File: src/rtl/keypad_pkg.sv
// Shared definitions for the 4x4 matrix keypad: FSM encoding, key-code field
// positions and a one-hot check that the scanner side can reuse.
package keypad_pkg;

   typedef enum logic [1:0] {
      KP_IDLE  = 2'd0,
      KP_PRESS = 2'd1,
      KP_GAP   = 2'd2
   } kp_state_e;

   localparam int ROW_MSB = 7;
   localparam int ROW_LSB = 4;
   localparam int COL_MSB = 3;
   localparam int COL_LSB = 0;

   function automatic logic is_onehot4(input logic [3:0] v);
      return (v != 4'b0000) && ((v & (v - 4'd1)) == 4'b0000);
   endfunction

endpackage

File: src/rtl/keypad_code_fifo.sv
// Small synchronous FIFO for 8-bit key codes; exposes full/empty and the
// current fill level so the owner can precompute its registered busy flag.
module keypad_code_fifo #(
   parameter int DEPTH = 4
) (
   input  logic                       clk,
   input  logic                       rst_n,
   input  logic                       push,
   input  logic [7:0]                 wdata,
   input  logic                       pop,
   output logic [7:0]                 rdata,
   output logic                       full,
   output logic                       empty,
   output logic [$clog2(DEPTH):0]     count
);
   import keypad_pkg::*;

   localparam int AW = $clog2(DEPTH);

   logic [7:0]  mem_q [DEPTH];
   logic [AW-1:0] wr_ptr_q, wr_ptr_d;
   logic [AW-1:0] rd_ptr_q, rd_ptr_d;
   logic [AW:0]   count_q, count_d;

   // Pointer and fill-level next-state; push is never issued while full.
   always_comb begin
      wr_ptr_d = wr_ptr_q;
      rd_ptr_d = rd_ptr_q;
      count_d  = count_q;
      if (push) begin
         wr_ptr_d = wr_ptr_q + {{(AW-1){1'b0}}, 1'b1};
      end else begin
         wr_ptr_d = wr_ptr_q;
      end
      if (pop) begin
         rd_ptr_d = rd_ptr_q + {{(AW-1){1'b0}}, 1'b1};
      end else begin
         rd_ptr_d = rd_ptr_q;
      end
      count_d = count_q + (AW+1)'(push) - (AW+1)'(pop);
   end

   // Pointer and count registers.
   always_ff @(posedge clk or negedge rst_n) begin
      if (!rst_n) begin
         wr_ptr_q <= '0;
         rd_ptr_q <= '0;
         count_q  <= '0;
      end else begin
         wr_ptr_q <= wr_ptr_d;
         rd_ptr_q <= rd_ptr_d;
         count_q  <= count_d;
      end
   end

   // Storage array; contents are don't-care until written.
   always_ff @(posedge clk) begin
      if (push) begin
         mem_q[wr_ptr_q] <= wdata;
      end
   end

   assign rdata = mem_q[rd_ptr_q];
   assign full  = (count_q == (AW+1)'(DEPTH));
   assign empty = (count_q == '0);
   assign count = count_q;

endmodule

File: src/rtl/keypad_responder.sv
// Passive keypad model: queues validated key codes and presses each for a
// fixed time, answering the scanner's row drive on col like a real key.
module keypad_responder #(
   parameter int HOLD_CYCLES = 4000000,
   parameter int GAP_CYCLES  = 4000000,
   parameter int FIFO_DEPTH  = 4
) (
   input  logic       clk,
   input  logic       reset,
   input  logic       key_valid,
   input  logic [7:0] key_code,
   output logic       key_ready,
   input  logic [3:0] row,
   output logic [3:0] col,
   output logic       key_active,
   output logic       busy,
   output logic       code_err
);
   import keypad_pkg::*;

   localparam logic [1:0] S_IDLE  = KP_IDLE;
   localparam logic [1:0] S_PRESS = KP_PRESS;
   localparam logic [1:0] S_GAP   = KP_GAP;

   localparam int CNT_MAX = (HOLD_CYCLES > GAP_CYCLES) ? HOLD_CYCLES : GAP_CYCLES;
   localparam int CW      = $clog2(CNT_MAX + 1);
   localparam int FAW     = $clog2(FIFO_DEPTH);
   localparam logic [CW-1:0] HOLD_LOAD = CW'(HOLD_CYCLES - 1);
   localparam logic [CW-1:0] GAP_LOAD  = CW'(GAP_CYCLES - 1);

   logic [1:0]    state_q, state_d;
   logic [CW-1:0] cnt_q, cnt_d;
   logic [3:0]    cur_row_q, cur_row_d;
   logic [3:0]    cur_col_q, cur_col_d;
   logic          key_active_q, key_active_d;
   logic          busy_q, busy_d;
   logic          code_err_q, code_err_d;

   logic          code_ok_s, accept_s, push_s, pop_s;
   logic          fifo_full_s, fifo_empty_s;
   logic [7:0]    fifo_rdata_s;
   logic [FAW:0]  fifo_count_s, count_nxt_s;

   assign code_ok_s = is_onehot4(key_code[ROW_MSB:ROW_LSB]) &&
                      is_onehot4(key_code[COL_MSB:COL_LSB]);
   assign accept_s  = key_valid && !fifo_full_s;
   assign push_s    = accept_s && code_ok_s;

   keypad_code_fifo #(
      .DEPTH (FIFO_DEPTH)
   ) u_fifo (
      .clk   (clk),
      .rst_n (reset),
      .push  (push_s),
      .wdata (key_code),
      .pop   (pop_s),
      .rdata (fifo_rdata_s),
      .full  (fifo_full_s),
      .empty (fifo_empty_s),
      .count (fifo_count_s)
   );

   // Press/gap sequencer; the counter loads N-1 and the state moves on the edge after 0.
   always_comb begin
      state_d   = state_q;
      cnt_d     = cnt_q;
      cur_row_d = cur_row_q;
      cur_col_d = cur_col_q;
      pop_s     = 1'b0;
      case (state_q)
         S_IDLE: begin
            if (!fifo_empty_s) begin
               pop_s     = 1'b1;
               cur_row_d = fifo_rdata_s[ROW_MSB:ROW_LSB];
               cur_col_d = fifo_rdata_s[COL_MSB:COL_LSB];
               cnt_d     = HOLD_LOAD;
               state_d   = S_PRESS;
            end else begin
               state_d   = S_IDLE;
            end
         end
         S_PRESS: begin
            if (cnt_q == '0) begin
               cnt_d   = GAP_LOAD;
               state_d = S_GAP;
            end else begin
               cnt_d   = cnt_q - {{(CW-1){1'b0}}, 1'b1};
            end
         end
         S_GAP: begin
            if (cnt_q != '0) begin
               cnt_d = cnt_q - {{(CW-1){1'b0}}, 1'b1};
            end else if (!fifo_empty_s) begin
               pop_s     = 1'b1;
               cur_row_d = fifo_rdata_s[ROW_MSB:ROW_LSB];
               cur_col_d = fifo_rdata_s[COL_MSB:COL_LSB];
               cnt_d     = HOLD_LOAD;
               state_d   = S_PRESS;
            end else begin
               state_d   = S_IDLE;
            end
         end
         default: begin
            state_d = S_IDLE;
            cnt_d   = '0;
         end
      endcase
   end

   // Status outputs are registered from next-state so they line up with state_q.
   always_comb begin
      count_nxt_s  = fifo_count_s + (FAW+1)'(push_s) - (FAW+1)'(pop_s);
      key_active_d = (state_d == S_PRESS);
      busy_d       = (state_d != S_IDLE) || (count_nxt_s != '0);
      code_err_d   = accept_s && !code_ok_s;
   end

   // Main state registers.
   always_ff @(posedge clk or negedge reset) begin
      if (!reset) begin
         state_q      <= S_IDLE;
         cnt_q        <= '0;
         cur_row_q    <= 4'b0000;
         cur_col_q    <= 4'b0000;
         key_active_q <= 1'b0;
         busy_q       <= 1'b0;
         code_err_q   <= 1'b0;
      end else begin
         state_q      <= state_d;
         cnt_q        <= cnt_d;
         cur_row_q    <= cur_row_d;
         cur_col_q    <= cur_col_d;
         key_active_q <= key_active_d;
         busy_q       <= busy_d;
         code_err_q   <= code_err_d;
      end
   end

   // Column answer behaves like a closed switch between the pressed row and column.
   always_comb begin
      if ((state_q == S_PRESS) && ((row & cur_row_q) != 4'b0000)) begin
         col = cur_col_q;
      end else begin
         col = 4'b0000;
      end
   end

   assign key_ready  = !fifo_full_s;
   assign key_active = key_active_q;
   assign busy       = busy_q;
   assign code_err   = code_err_q;

endmodule
File: config.mk
export PLATFORM = ihp-sg13g2
export DESIGN_NAME = keypad_responder
export DESIGN_NICKNAME = d
export VERILOG_FILES = /design/src/rtl/keypad_pkg.sv /design/src/rtl/keypad_code_fifo.sv /design/src/rtl/keypad_responder.sv
export SDC_FILE = /design/constraint.sdc
export NUM_CORES = 1
export LEC_CHECK = 0
export BUFFER_PORTS_ARGS = -buffer_cell sg13g2_buf_2
export CAP_MARGIN = 10
export CORE_UTILIZATION = 30
export DETAILED_ROUTE_END_ITERATION = 12
export PLACE_DENSITY = 0.44
export SYNTH_ARGS = -nofsm -noshare
export SYNTH_HDL_FRONTEND = slang
export SYNTH_HIERARCHICAL = 1
export SYNTH_SLANG_ARGS = --single-unit
File: constraint.sdc
create_clock -name clk -period 2.15 [get_ports clk]
set_clock_uncertainty 0.1 [all_clocks]
set_input_delay 0.3225 -clock clk [delete_from_list [all_inputs] [get_ports clk]]
set_output_delay 0.3225 -clock clk [all_outputs]
set_load 0.1 [all_outputs]
# == After elaboration in Yosys (flattened, before gate mapping) ==
# Memories as Yosys holds them, arrays and structs flattened.
# Cells that the tools add are included.
# totals
output_inout_bits,8
ff_bits,42
mem_bits_rw,32
n_memories,1
elab_cells,69
inputBits,15
# classes
bitwise_logic,3
n_reduce_logical,23
addsub,7
mux,20
n_eq_ne,5
# mem_list
memory,depth,width,rd,rd_clocked_by_memory_dff,write_ports,line_no,source
u_fifo.mem_q,4,8,1,0,1,keypad_code_fifo.sv:20,logic [7:0] mem_q [DEPTH];
# ops
op,n
22-bit 2-to-1 mux,3
22-bit one-hot mux with 3 select lines,1
22-bit logical NOT,1
22-bit nonzero test,1
22-bit by 1-bit subtractor with 22-bit output (second input constant),1
4-bit 2-to-1 mux,5
4-bit one-hot mux with 2 select lines,2
4-bit bitwise AND,3
4-bit nonzero test,3
4-bit logical NOT,2
4-bit by 1-bit subtractor with 4-bit output (second input constant),2
1-bit logical AND,7
2-bit one-hot mux with 3 select lines,1
1-bit 2-to-1 mux,5
2-bit by 1-bit adder with 2-bit output (second input constant),2
2-bit by 1-bit equality test with 1-bit output (second input constant),2
2-bit 2-to-1 mux,2
2-bit nonzero test,2
3-bit by 1-bit adder with 3-bit output,1
3-bit equality test (second input constant),1
3-bit logical NOT,1
3-bit nonzero test,1
3-bit by 1-bit subtractor with 3-bit output,1
2-bit equality test (second input constant),1
other kinds (6),7

# == Depth between registers and ports, before layout ==
# Gate-level depths: netlist of the first run.
# logic_depth
word_depth,10
ltp_mapped,9

# == Hierarchy ==
# The synthesis of the first run kept the hierarchy.
# modules_own_cells
mod,instances,cells_per_inst,area_each_um2
keypad_responder,1,224,3608.6
keypad_code_fifo,1,109,3166.1

# == Least setup slack after synthesis of the first run ==
# OpenSTA, ideal clock, no wires.
# synth_path
path_kind,register to register
start,reg u_fifo.count_q[0] (netlist: u_fifo/count[0])
end,mem u_fifo.mem_q[0][0]
path_buffers,1
arrival_time_ns,1.700
stages_incl_launch_ff,10
synth_period_minus_slack_ns,1.922
required_time_ns,1.928
path_slack_ns,0.228
cell_sequence,dfrbpq_1 nor2_1 and2_1 inv_1 nand2_1 a221oi_1 buf_16 inv_8 nor3_2 mux2_1
# synth_between
elab_chain_cells,6
# synth_lines
element,line_no,source
start: declaration,keypad_code_fifo.sv:23,"logic [AW:0] count_q, count_d;"
start signal: assignment,keypad_code_fifo.sv:52,count_q <= count_d;
3-bit equality test,keypad_code_fifo.sv:64,assign full = (count_q == (AW+1)'(DEPTH));
named net fifo_full_s,keypad_responder.sv:40,"logic fifo_full_s, fifo_empty_s;"
1-bit logical NOT,n/a,
named net key_ready,keypad_responder.sv:12,"output logic key_ready,"
1-bit logical AND,keypad_responder.sv:46,assign accept_s = key_valid && !fifo_full_s;
1-bit logical AND,keypad_responder.sv:47,assign push_s = accept_s && code_ok_s;
named net push_s,keypad_responder.sv:39,"logic code_ok_s, accept_s, push_s, pop_s;"
1-bit 2-to-1 mux,keypad_code_fifo.sv:58,if (push) begin
1-bit 2-to-1 mux (not written as such),keypad_code_fifo.sv:59,mem_q[wr_ptr_q] <= wdata;
end: declaration,keypad_code_fifo.sv:20,
# The timed path passes the listed nets, and every way through them passes these cells.

# == Final worst setup path of the first run ==
# layout_path
start,reg u_fifo.count_q[0] (netlist: u_fifo/count[0])
end,mem u_fifo.mem_q[1][7]
# layout_between
elab_chain_cells,6
# layout_lines
element,line_no
3-bit equality test,keypad_code_fifo.sv:64
named net fifo_full_s,keypad_responder.sv:40
1-bit logical NOT,keypad_responder.sv:46
1-bit logical AND,keypad_responder.sv:46
1-bit logical AND,keypad_responder.sv:47
named net push_s,keypad_responder.sv:39
1-bit 2-to-1 mux,keypad_code_fifo.sv:58
1-bit 2-to-1 mux (not written as such),keypad_code_fifo.sv:59
# The timed path passes the listed nets, and every way through them passes these cells.

==> report_table.html, run 1 <==
<table>
<tr><th>Metric</th><th>Value</th></tr>
<tr><th colspan="2">Synth</th></tr>
<tr><td>Post-synthesis share of cell area spent on xor and xnor gates</td><td>0.0300</td></tr>
<tr><td>Primary FF master, synth</td><td>dfrbpq_1</td></tr>
<tr><td>Synthesized area divided by synthesized cell count</td><td>20.3 um2</td></tr>
<tr><td>Main combinational cell family by area after synthesis</td><td>multiplexers</td></tr>
<tr><td>Post-Syn Area</td><td>approximately 6800 um2</td></tr>
<tr><td>Portion of synthesized cell area occupied by the leading cell type</td><td>0.528</td></tr>
<tr><td>Leading post-synthesis cells by cell area</td><td>dfrbpq_1 53%, mux2_1 12%, mux4_1 4.5%</td></tr>
<tr><td>Area leader, netlist</td><td>dfrbpq_1</td></tr>
<tr><td>Warnings from Yosys</td><td>4</td></tr>
<tr><td>Basic-gate share of the synthesized area counting and, or, nand and nor cells</td><td>0.151</td></tr>
<tr><td>Share of the yosys chip area belonging to registers</td><td>0.528</td></tr>
<tr><td>Netlist cell types</td><td>36</td></tr>
<tr><td>Seq cells post-synth</td><td>73</td></tr>
<tr><td>Fraction of the mapped netlist area in compound gates</td><td>0.0899</td></tr>
<tr><td>Share of synthesized area spent on multiplexers</td><td>0.163</td></tr>
<tr><td>Post-Syn Instances</td><td>333</td></tr>
<tr><th colspan="2">Global route</th></tr>
<tr><td>Gr usage total</td><td>0.0512</td></tr>
<tr><td>Maximum number of pins on one net before global-route repair</td><td>17</td></tr>
<tr><td>Via count of the first global-routing pass</td><td>2839</td></tr>
<tr><td>Global-route wire length before repair</td><td>19300 um</td></tr>
<tr><td>Antenna violations before repair</td><td>0</td></tr>
<tr><td>Total congestion overflow after global routing</td><td>0</td></tr>
<tr><th colspan="2">Drt</th></tr>
<tr><td>Total vias in the final route</td><td>2625</td></tr>
<tr><td>Routed length per instance</td><td>between 20 and 30 um</td></tr>
<tr><td>Drt pass-1 iters</td><td>4</td></tr>
<tr><td>Antenna-violating nets left</td><td>0</td></tr>
<tr><td>Via-to-Cell Ratio</td><td>~6.3</td></tr>
<tr><td>Detailed router's first-iteration violation count</td><td>95</td></tr>
<tr><td>Overall routed net length</td><td>12200 um</td></tr>
<tr><td>Final routed DRC violation total</td><td>0</td></tr>
<tr><th colspan="2">Timing</th></tr>
<tr><td>RSZ-0062 raised after global routing</td><td>false</td></tr>
<tr><td>Number of endpoints failing setup at the final stage</td><td>0</td></tr>
<tr><td>Max Clk Rate</td><td>588 MHz</td></tr>
<tr><td>Worst hold slack</td><td>approximately 0.16 ns</td></tr>
<tr><td>Worst rel slew slack</td><td>0.815</td></tr>
<tr><td>Final count of hold timing violations</td><td>0</td></tr>
<tr><td>Actual slew at the worst max-slew pin</td><td>0.465 ns</td></tr>
<tr><td>Post-route minimum period</td><td>about 1.7 ns</td></tr>
<tr><td>Total count of max-transition violations in the final report</td><td>0</td></tr>
<tr><td>Setup Total Neg Slack</td><td>0 ns</td></tr>
<tr><td>Pins over their fanout limit</td><td>1</td></tr>
<tr><td>Share of the clock period used by the worst path</td><td>0.791</td></tr>
<tr><th colspan="2">CTS</th></tr>
<tr><td>Total number of clock tree sinks</td><td>73</td></tr>
<tr><td>Post-CTS Repair Setup Buffers</td><td>0</td></tr>
<tr><td>TritonCTS clock tree</td><td>done</td></tr>
<tr><td>Number of H-tree branching levels</td><td>4</td></tr>
<tr><td>Hold-fix buffers at CTS</td><td>0</td></tr>
<tr><td>Skew-Pair Late Insertion Delay</td><td>0.29 ns</td></tr>
<tr><td>Maximum buffer depth of the clock tree</td><td>2</td></tr>
<tr><td>Clock buffers created by TritonCTS</td><td>17</td></tr>
<tr><td>Clock Root Buffer</td><td>buf_8</td></tr>
<tr><td>CTS-repair resized insts</td><td>0</td></tr>
<tr><td>Worst-path clk slew</td><td>0.03 ns</td></tr>
<tr><th colspan="2">Pwr</th></tr>
<tr><td>Static Leakage</td><td>923 nW</td></tr>
<tr><td>Maximum resistive drop on vdd</td><td>0.0164 V</td></tr>
<tr><td>Power density over the cells</td><td>611 nW/um2</td></tr>
<tr><th colspan="2">Critical path</th></tr>
<tr><td>Worst reg2reg startpoint</td><td>u_fifo/count[0]$_DFF_PN0_</td></tr>
<tr><td>Data required time at the worst endpoint</td><td>2.22 ns</td></tr>
<tr><td>Number of cells on the worst reg-to-reg path</td><td>9</td></tr>
<tr><td>Worst flop-to-flop path endpoint</td><td>u_fifo/mem_q[1][7]$_DFFE_PP_</td></tr>
<tr><td>CP Launch Type</td><td>register</td></tr>
<tr><td>WP data arrival</td><td>between 1.5 and 2 ns</td></tr>
<tr><td>Worst Setup End Kind</td><td>register</td></tr>
<tr><td>Max Fanout on Critical Path</td><td>8</td></tr>
<tr><td>Path type of the worst setup path</td><td>register to register</td></tr>
<tr><td>Reg2reg setup slack</td><td>approximately 0.45 ns</td></tr>
<tr><th colspan="2">Placement</th></tr>
<tr><td>Detailed-placement wirelength estimate</td><td>between 8000 and 9000 um</td></tr>
<tr><td>Cell area reported after detailed placement</td><td>7230 um2</td></tr>
<tr><td>Port Buf Inserts</td><td>22</td></tr>
<tr><td>Final Wtd Congestion</td><td>roughly 0.47</td></tr>
<tr><th colspan="2">Hold path</th></tr>
<tr><td>Path category of the worst min-delay check</td><td>input port to asynchronous set/reset pin</td></tr>
<tr><th colspan="2">Finish</th></tr>
<tr><td>Number of nets in the final layout</td><td>430</td></tr>
<tr><td>Finished Cell Area</td><td>8020 um2</td></tr>
<tr><td>Synthesis-to-finish area growth</td><td>18.3%</td></tr>
<tr><td>Inserted Diodes</td><td>0</td></tr>
<tr><td>Layout cell share with drive strength beyond 1</td><td>0.117</td></tr>
<tr><th colspan="2">Flow run</th></tr>
<tr><td>Max-cap violation count</td><td>0</td></tr>
<tr><th colspan="2">Die</th></tr>
<tr><td>Vert. Die Dim</td><td>185 um</td></tr>
<tr><td>I/O pins</td><td>23</td></tr>
<tr><td>Starting density of the core</td><td>0.307</td></tr>
<tr><td>Site row count</td><td>39</td></tr>
<tr><td>Core box area</td><td>about 22000 um2</td></tr>
<tr><td>Number of tapcells</td><td>0</td></tr>
<tr><td>Floorplan die width</td><td>between 150 and 200 um</td></tr>
<tr><td>Total Die Area</td><td>34300 um2</td></tr>
<tr><th colspan="2">Run status</th></tr>
<tr><td>Failing checks</td><td>max-fanout violations</td></tr>
<tr><td>Outcome</td><td>complete, but fails checks</td></tr>
</table>
[cells in the mapped netlist, drive strengths merged (8+ instances only)]
master	number
xnor2	10
nand2b	8
buf	16
o21ai	22
a221oi	9
nand2	10
a22oi	8
and2	11
mux4	8
a21oi	10
dfrbpq	73
nor2	21
a21o	8
mux2	44
inv	14
nor2b	8
nor3	16
[power breakdown]
group          total, mW  switching (mW)  internal [mW]
combinational      0.836           0.390          0.446
clock               1.61           0.488           1.12
sequential          2.45           0.171           2.28
total               4.90            1.05           3.85
[cell type report]
| cell class | instances | area, um2 |
|---|---|---|
| clock buffer | 17 | 749 |
| timing repair buffer | 48 | 392 |
| tie | 32 | 232 |
| fill | 1396 | 14100 |
| inverter | 14 | 88.9 |
| sequential | 73 | 3580 |
| clock inverter | 7 | 38.1 |
| multi-input combinational | 229 | 2940 |
[cell families (layout without fill, tap and decap cells)]
group | Yosys count | after routing
other | 1 | 32
AOI/OAI and AO/OA | 57 | 57
DFF | 73 | 73
buffers and inverters | 30 | 86
and+or+nand+nor | 106 | 106
xor gates and xnor gates | 14 | 14
muxes | 52 | 52
[critical path, stage by stage (launching register included)]
cell and delay [ns]:
dfrbpq_1 0.25, nor2_1 0.08, and2_1 0.08, inv_1 0.04
nand2_1 0.12, a221oi_1 0.11, buf_1 0.19, nand2_1 0.12
nor2_2 0.25, mux2_1 0.22
[layer usage]
metal	track usage	wire [um]	vias up
Metal5	0	0	-
Metal4	0	108	0
Metal3	0.0795	5220	24
Metal2	0.130	6850	1197
Metal1	-	-	1404
[layout by cell type (no fill, tap or decap), types with 10 or more instances in the layout]
master    instances
dfrbpq_1         73
inv_1            20
buf_16           16
tiehi            32
mux2_1           44
o21ai_1          22
a21oi_1          10
and2_1           11
nor3_1           12
nor2_1           20
buf_2            24
xnor2_1          10
buf_1            24
[registers in the layout (all words and copies together) (netlist names)]
signal / cells
u_fifo/count: 3
busy: 1
cur_row_q: 4
u_fifo/mem_q: 32
cur_col_q: 4
code_err: 1
key_active: 1
cnt_q: 22
u_fifo/wr_ptr_q: 2
u_fifo/rd_ptr_q: 2
state_q: 1
[how the worst max path moves through the flow]
stage                                          from                           end  cells after the start
final                     u_fifo/count[0]$_DFF_PN0_  u_fifo/mem_q[1][7]$_DFFE_PP_                      9
after global routing      u_fifo/count[0]$_DFF_PN0_  u_fifo/mem_q[1][7]$_DFFE_PP_                      9
after detailed placement                key_code[6]  u_fifo/mem_q[1][1]$_DFFE_PP_                      8
after global placement                  key_code[6]  u_fifo/mem_q[1][4]$_DFFE_PP_                      8
after CTS                 u_fifo/count[0]$_DFF_PN0_  u_fifo/mem_q[1][7]$_DFFE_PP_                      9
after floorplan           u_fifo/count[0]$_DFF_PN0_  u_fifo/mem_q[0][0]$_DFFE_PP_                      9
[through the flow]
step | worst slack, ns | utilization | instances | power, mW
after floorplan | 0.228 | - | 364 | 3.09
after global placement | 0.336 | 0.327 | 396 | 3.30
after detailed placement | 0.319 | 0.327 | 396 | 3.31
after CTS | 0.407 | 0.363 | 420 | 4.94
after global routing | 0.276 | 0.363 | 420 | 5.09
final | 0.450 | 0.363 | 420 | 4.90
No activity file was read; power rests on OpenSTA's default activity.
==> inputs of run 2 (changes only) <==
==> constraint.sdc (replaced) <==
create_clock -name clk -period 1.66 [get_ports clk]
set_clock_uncertainty 0.1 [all_clocks]
set_input_delay 0.249 -clock clk [delete_from_list [all_inputs] [get_ports clk]]
set_output_delay 0.249 -clock clk [all_outputs]
set_load 0.1 [all_outputs]
==> report_table.html, run 2 (same netlist as run 1, synthesis figures left out) <==
<table>
<tr><th>Metric</th><th>Value</th></tr>
<tr><th colspan="2">Run status</th></tr>
<tr><td>Outcome</td><td>complete, but fails checks</td></tr>
<tr><td>Failing checks</td><td>max-fanout violations</td></tr>
<tr><th colspan="2">Global route</th></tr>
<tr><td>Global-route wire length before repair</td><td>19900 um (+3.4%)</td></tr>
<tr><td>Antenna violations before repair</td><td>0 (unchanged)</td></tr>
<tr><td>Total congestion overflow after global routing</td><td>0 (unchanged)</td></tr>
<tr><td>Gr usage total</td><td>0.0527 (+0.00156)</td></tr>
<tr><td>Via count of the first global-routing pass</td><td>2973 (+4.7%)</td></tr>
<tr><td>Maximum number of pins on one net before global-route repair</td><td>17 (unchanged)</td></tr>
<tr><th colspan="2">Timing</th></tr>
<tr><td>Share of the clock period used by the worst path</td><td>0.918</td></tr>
<tr><td>Pins over their fanout limit</td><td>1 (unchanged)</td></tr>
<tr><td>Post-route minimum period</td><td>roughly 1.5 ns</td></tr>
<tr><td>Total count of max-transition violations in the final report</td><td>0 (unchanged)</td></tr>
<tr><td>Setup ws final</td><td>0.136 ns (-0.314 ns)</td></tr>
<tr><td>Worst rel slew slack</td><td>0.853 (+0.0385)</td></tr>
<tr><td>Setup Total Neg Slack</td><td>0 ns (unchanged)</td></tr>
<tr><td>Actual slew at the worst max-slew pin</td><td>0.368 ns (-0.0966 ns)</td></tr>
<tr><td>Max Clk Rate</td><td>around 660 MHz</td></tr>
<tr><td>Number of endpoints failing setup at the final stage</td><td>0 (unchanged)</td></tr>
<tr><td>Final count of hold timing violations</td><td>0 (unchanged)</td></tr>
<tr><td>RSZ-0062 raised after global routing</td><td>false</td></tr>
<tr><th colspan="2">Pwr</th></tr>
<tr><td>Switching share of power</td><td>0.213 (-0.000940)</td></tr>
<tr><td>Power density over the cells</td><td>773 nW/um2 (+27%)</td></tr>
<tr><td>Sequential group share of total power</td><td>0.495 (-0.005)</td></tr>
<tr><td>Cell Int Power</td><td>5.06 mW (+32%)</td></tr>
<tr><td>Static Leakage</td><td>913 nW (-1.1%)</td></tr>
<tr><td>Part of the total power dissipated in combinational logic</td><td>0.172 (about the same)</td></tr>
<tr><td>Maximum resistive drop on vdd</td><td>0.00852 V (-48%)</td></tr>
<tr><td>Net switching power</td><td>1.37 mW (+31%)</td></tr>
<tr><td>Clock network power share</td><td>0.333 (+0.004)</td></tr>
<tr><th colspan="2">Placement</th></tr>
<tr><td>Post-Place Worst Slack</td><td>0.0229 ns (-0.296 ns)</td></tr>
<tr><td>Final Wtd Congestion</td><td>0.473 (+1.2%)</td></tr>
<tr><td>Detailed-placement wirelength estimate</td><td>9360 um (+4.2%)</td></tr>
<tr><td>Placed Instances</td><td>412 (+4.0%)</td></tr>
<tr><td>Port Buf Inserts</td><td>22 (unchanged)</td></tr>
<tr><th colspan="2">Finish</th></tr>
<tr><td>Largest register FFs</td><td>32 (unchanged)</td></tr>
<tr><td>Synthesis-to-finish area growth</td><td>22.8%</td></tr>
<tr><td>Inserted Diodes</td><td>0 (unchanged)</td></tr>
<tr><td>Highest-count cells in the layout ignoring fill and taps</td><td>72 x dfrbpq_1, 44 x mux2_1, 40 x buf_1</td></tr>
<tr><td>Filler cell count in the final layout</td><td>1377 (-1.4%)</td></tr>
<tr><td>Largest Register</td><td>u_fifo/mem_q</td></tr>
<tr><td>Top flop regs</td><td>u_fifo/mem_q (32), cnt_q (22)</td></tr>
<tr><td>Most common cell after layout, fill and taps aside</td><td>dfrbpq_1</td></tr>
<tr><td>Number of nets in the final layout</td><td>446 (+3.7%)</td></tr>
<tr><td>Layout cell share with drive strength beyond 1</td><td>0.142 (+0.0252)</td></tr>
<tr><td>Number of standard cells in the final layout excluding fillers</td><td>444 (+5.7%)</td></tr>
<tr><th colspan="2">Die</th></tr>
<tr><td>Site row count</td><td>39 (unchanged)</td></tr>
<tr><td>I/O pins</td><td>23 (unchanged)</td></tr>
<tr><td>Total Die Area</td><td>34300 um2 (unchanged)</td></tr>
<tr><td>Floorplan die width</td><td>185 um (unchanged)</td></tr>
<tr><td>Core box area</td><td>22100 um2 (unchanged)</td></tr>
<tr><td>Starting density of the core</td><td>0.307 (unchanged)</td></tr>
<tr><td>Vert. Die Dim</td><td>185 um (unchanged)</td></tr>
<tr><td>Number of tapcells</td><td>0 (unchanged)</td></tr>
<tr><th colspan="2">CTS</th></tr>
<tr><td>Number of H-tree branching levels</td><td>4 (unchanged)</td></tr>
<tr><td>Skew-Pair Late Insertion Delay</td><td>0.29 ns (about the same)</td></tr>
<tr><td>Clock buffers created by TritonCTS</td><td>17 (unchanged)</td></tr>
<tr><td>Clock Root Buffer</td><td>buf_8</td></tr>
<tr><td>Total number of clock tree sinks</td><td>73 (unchanged)</td></tr>
<tr><td>Hold-fix buffers at CTS</td><td>0 (unchanged)</td></tr>
<tr><td>TritonCTS clock tree</td><td>done</td></tr>
<tr><td>Maximum buffer depth of the clock tree</td><td>2 (unchanged)</td></tr>
<tr><td>Worst-path clk slew</td><td>0.03 ns (about the same)</td></tr>
<tr><th colspan="2">Drt</th></tr>
<tr><td>Final routed DRC violation total</td><td>0 (unchanged)</td></tr>
<tr><td>Total vias in the final route</td><td>2715 (+3.4%)</td></tr>
<tr><td>Antenna-violating nets left</td><td>0 (unchanged)</td></tr>
<tr><td>Overall routed net length</td><td>12500 um (+2.9%)</td></tr>
<tr><td>Detailed router's first-iteration violation count</td><td>137 (+44%)</td></tr>
<tr><td>Via-to-Cell Ratio</td><td>6.11 (-2.2%)</td></tr>
<tr><td>Routed length per instance</td><td>28.2 um (-2.7%)</td></tr>
<tr><td>Drt pass-1 iters</td><td>4 (unchanged)</td></tr>
<tr><th colspan="2">Critical path</th></tr>
<tr><td>Path type of the worst setup path</td><td>register to primary output</td></tr>
<tr><td>Max Fanout on Critical Path</td><td>8 (unchanged)</td></tr>
<tr><td>Worst Setup End Kind</td><td>primary output</td></tr>
<tr><td>WP data arrival</td><td>1.17 ns (-0.60 ns)</td></tr>
<tr><td>CP Launch Type</td><td>register</td></tr>
<tr><td>Data required time at the worst endpoint</td><td>1.31 ns (-0.91 ns)</td></tr>
<tr><th colspan="2">Hold path</th></tr>
<tr><td>Path category of the worst min-delay check</td><td>input port to register</td></tr>
<tr><th colspan="2">Flow run</th></tr>
<tr><td>Max-cap violation count</td><td>0 (unchanged)</td></tr>
</table>
## run 2: cell count changes in the layout (fill, tap and decap cells not counted), moves of 2 or more
cell | before | now
buf_8 | 1 | 5
buf_2 | 24 | 27
buf_1 | 24 | 40
inv_1 | 20 | 18
## run 2: worst paths after layout
path	start	end	slack [ns]	depth (start not counted)
setup / recovery	state_q[1]$_DFF_PN0_	col[2]	0.14	4
hold reg to reg	u_fifo/rd_ptr_q[0]$_DFFE_PN0P_	u_fifo/rd_ptr_q[0]$_DFFE_PN0P_	0.19	1
min in group asynchronous	reset	cur_col_q[0]$_DFFE_PN0P_	0.10	1
hold / removal	key_valid	code_err$_DFF_PN0_	0.06	3
max in group asynchronous	reset	cnt_q[8]$_DFF_PN0_	0.95	3
setup reg to reg	u_fifo/count[1]$_DFF_PN0_	u_fifo/mem_q[1][1]$_DFFE_PP_	0.16	10
## run 2: metrics by stage
step	util	power (mW)	instance area, um2	hold slack (ns)
floorplan	-	4.02	7010	0.187
global placement	0.338	4.32	7460	0.182
detailed placement	0.338	4.32	7460	0.183
CTS	0.376	6.50	8310	0.0882
global route	0.377	6.70	8320	0.0529
finish	0.377	6.43	8320	0.0617
## run 2: worst max-delay path, stage by stage, from the launching register on
cell and delay (ns):
dfrbpq_1 0.23, nand2b_2 0.19, a21oi_2 0.15, and2_1 0.19
buf_16 0.12
## run 2: layout make-up
type | instances | area (um2) | share of cell area
clock inverter | 7 | 38.1 | 0.00458
sequential | 73 | 3580 | 0.430
timing repair buffer | 64 | 617 | 0.0741
inverter | 14 | 96.2 | 0.0116
tie | 32 | 232 | 0.0279
multi-input combinational | 229 | 2950 | 0.355
clock buffer | 25 | 807 | 0.0970
## run 2: per-layer routing
metal | GRT usage | vias to the layer above | wire (um)
Metal5 | 0 | - | 0
Metal4 | 0 | 0 | 189
Metal3 | 0.0868 | 23 | 5490
Metal2 | 0.128 | 1241 | 6850
Metal1 | - | 1451 | -
## run 2: repair_timing
action	4_1_cts	5_1_grt
setup buffers	0	0
gates resized for setup	1	3
pin swaps	0	0
endpoints found under the hold margin	0	0
setup endpoints to repair	4	14
## run 2: power by group through the flow
stage                     clock, mW  sequential, mW  combinational [mW]
final                          2.14            3.18                1.11
after global routing           2.26            3.23                1.21
after CTS                      2.19            3.19                1.12
after detailed placement          0            3.21                1.11
after global placement            0            3.20                1.11
after floorplan                   0            3.16               0.861
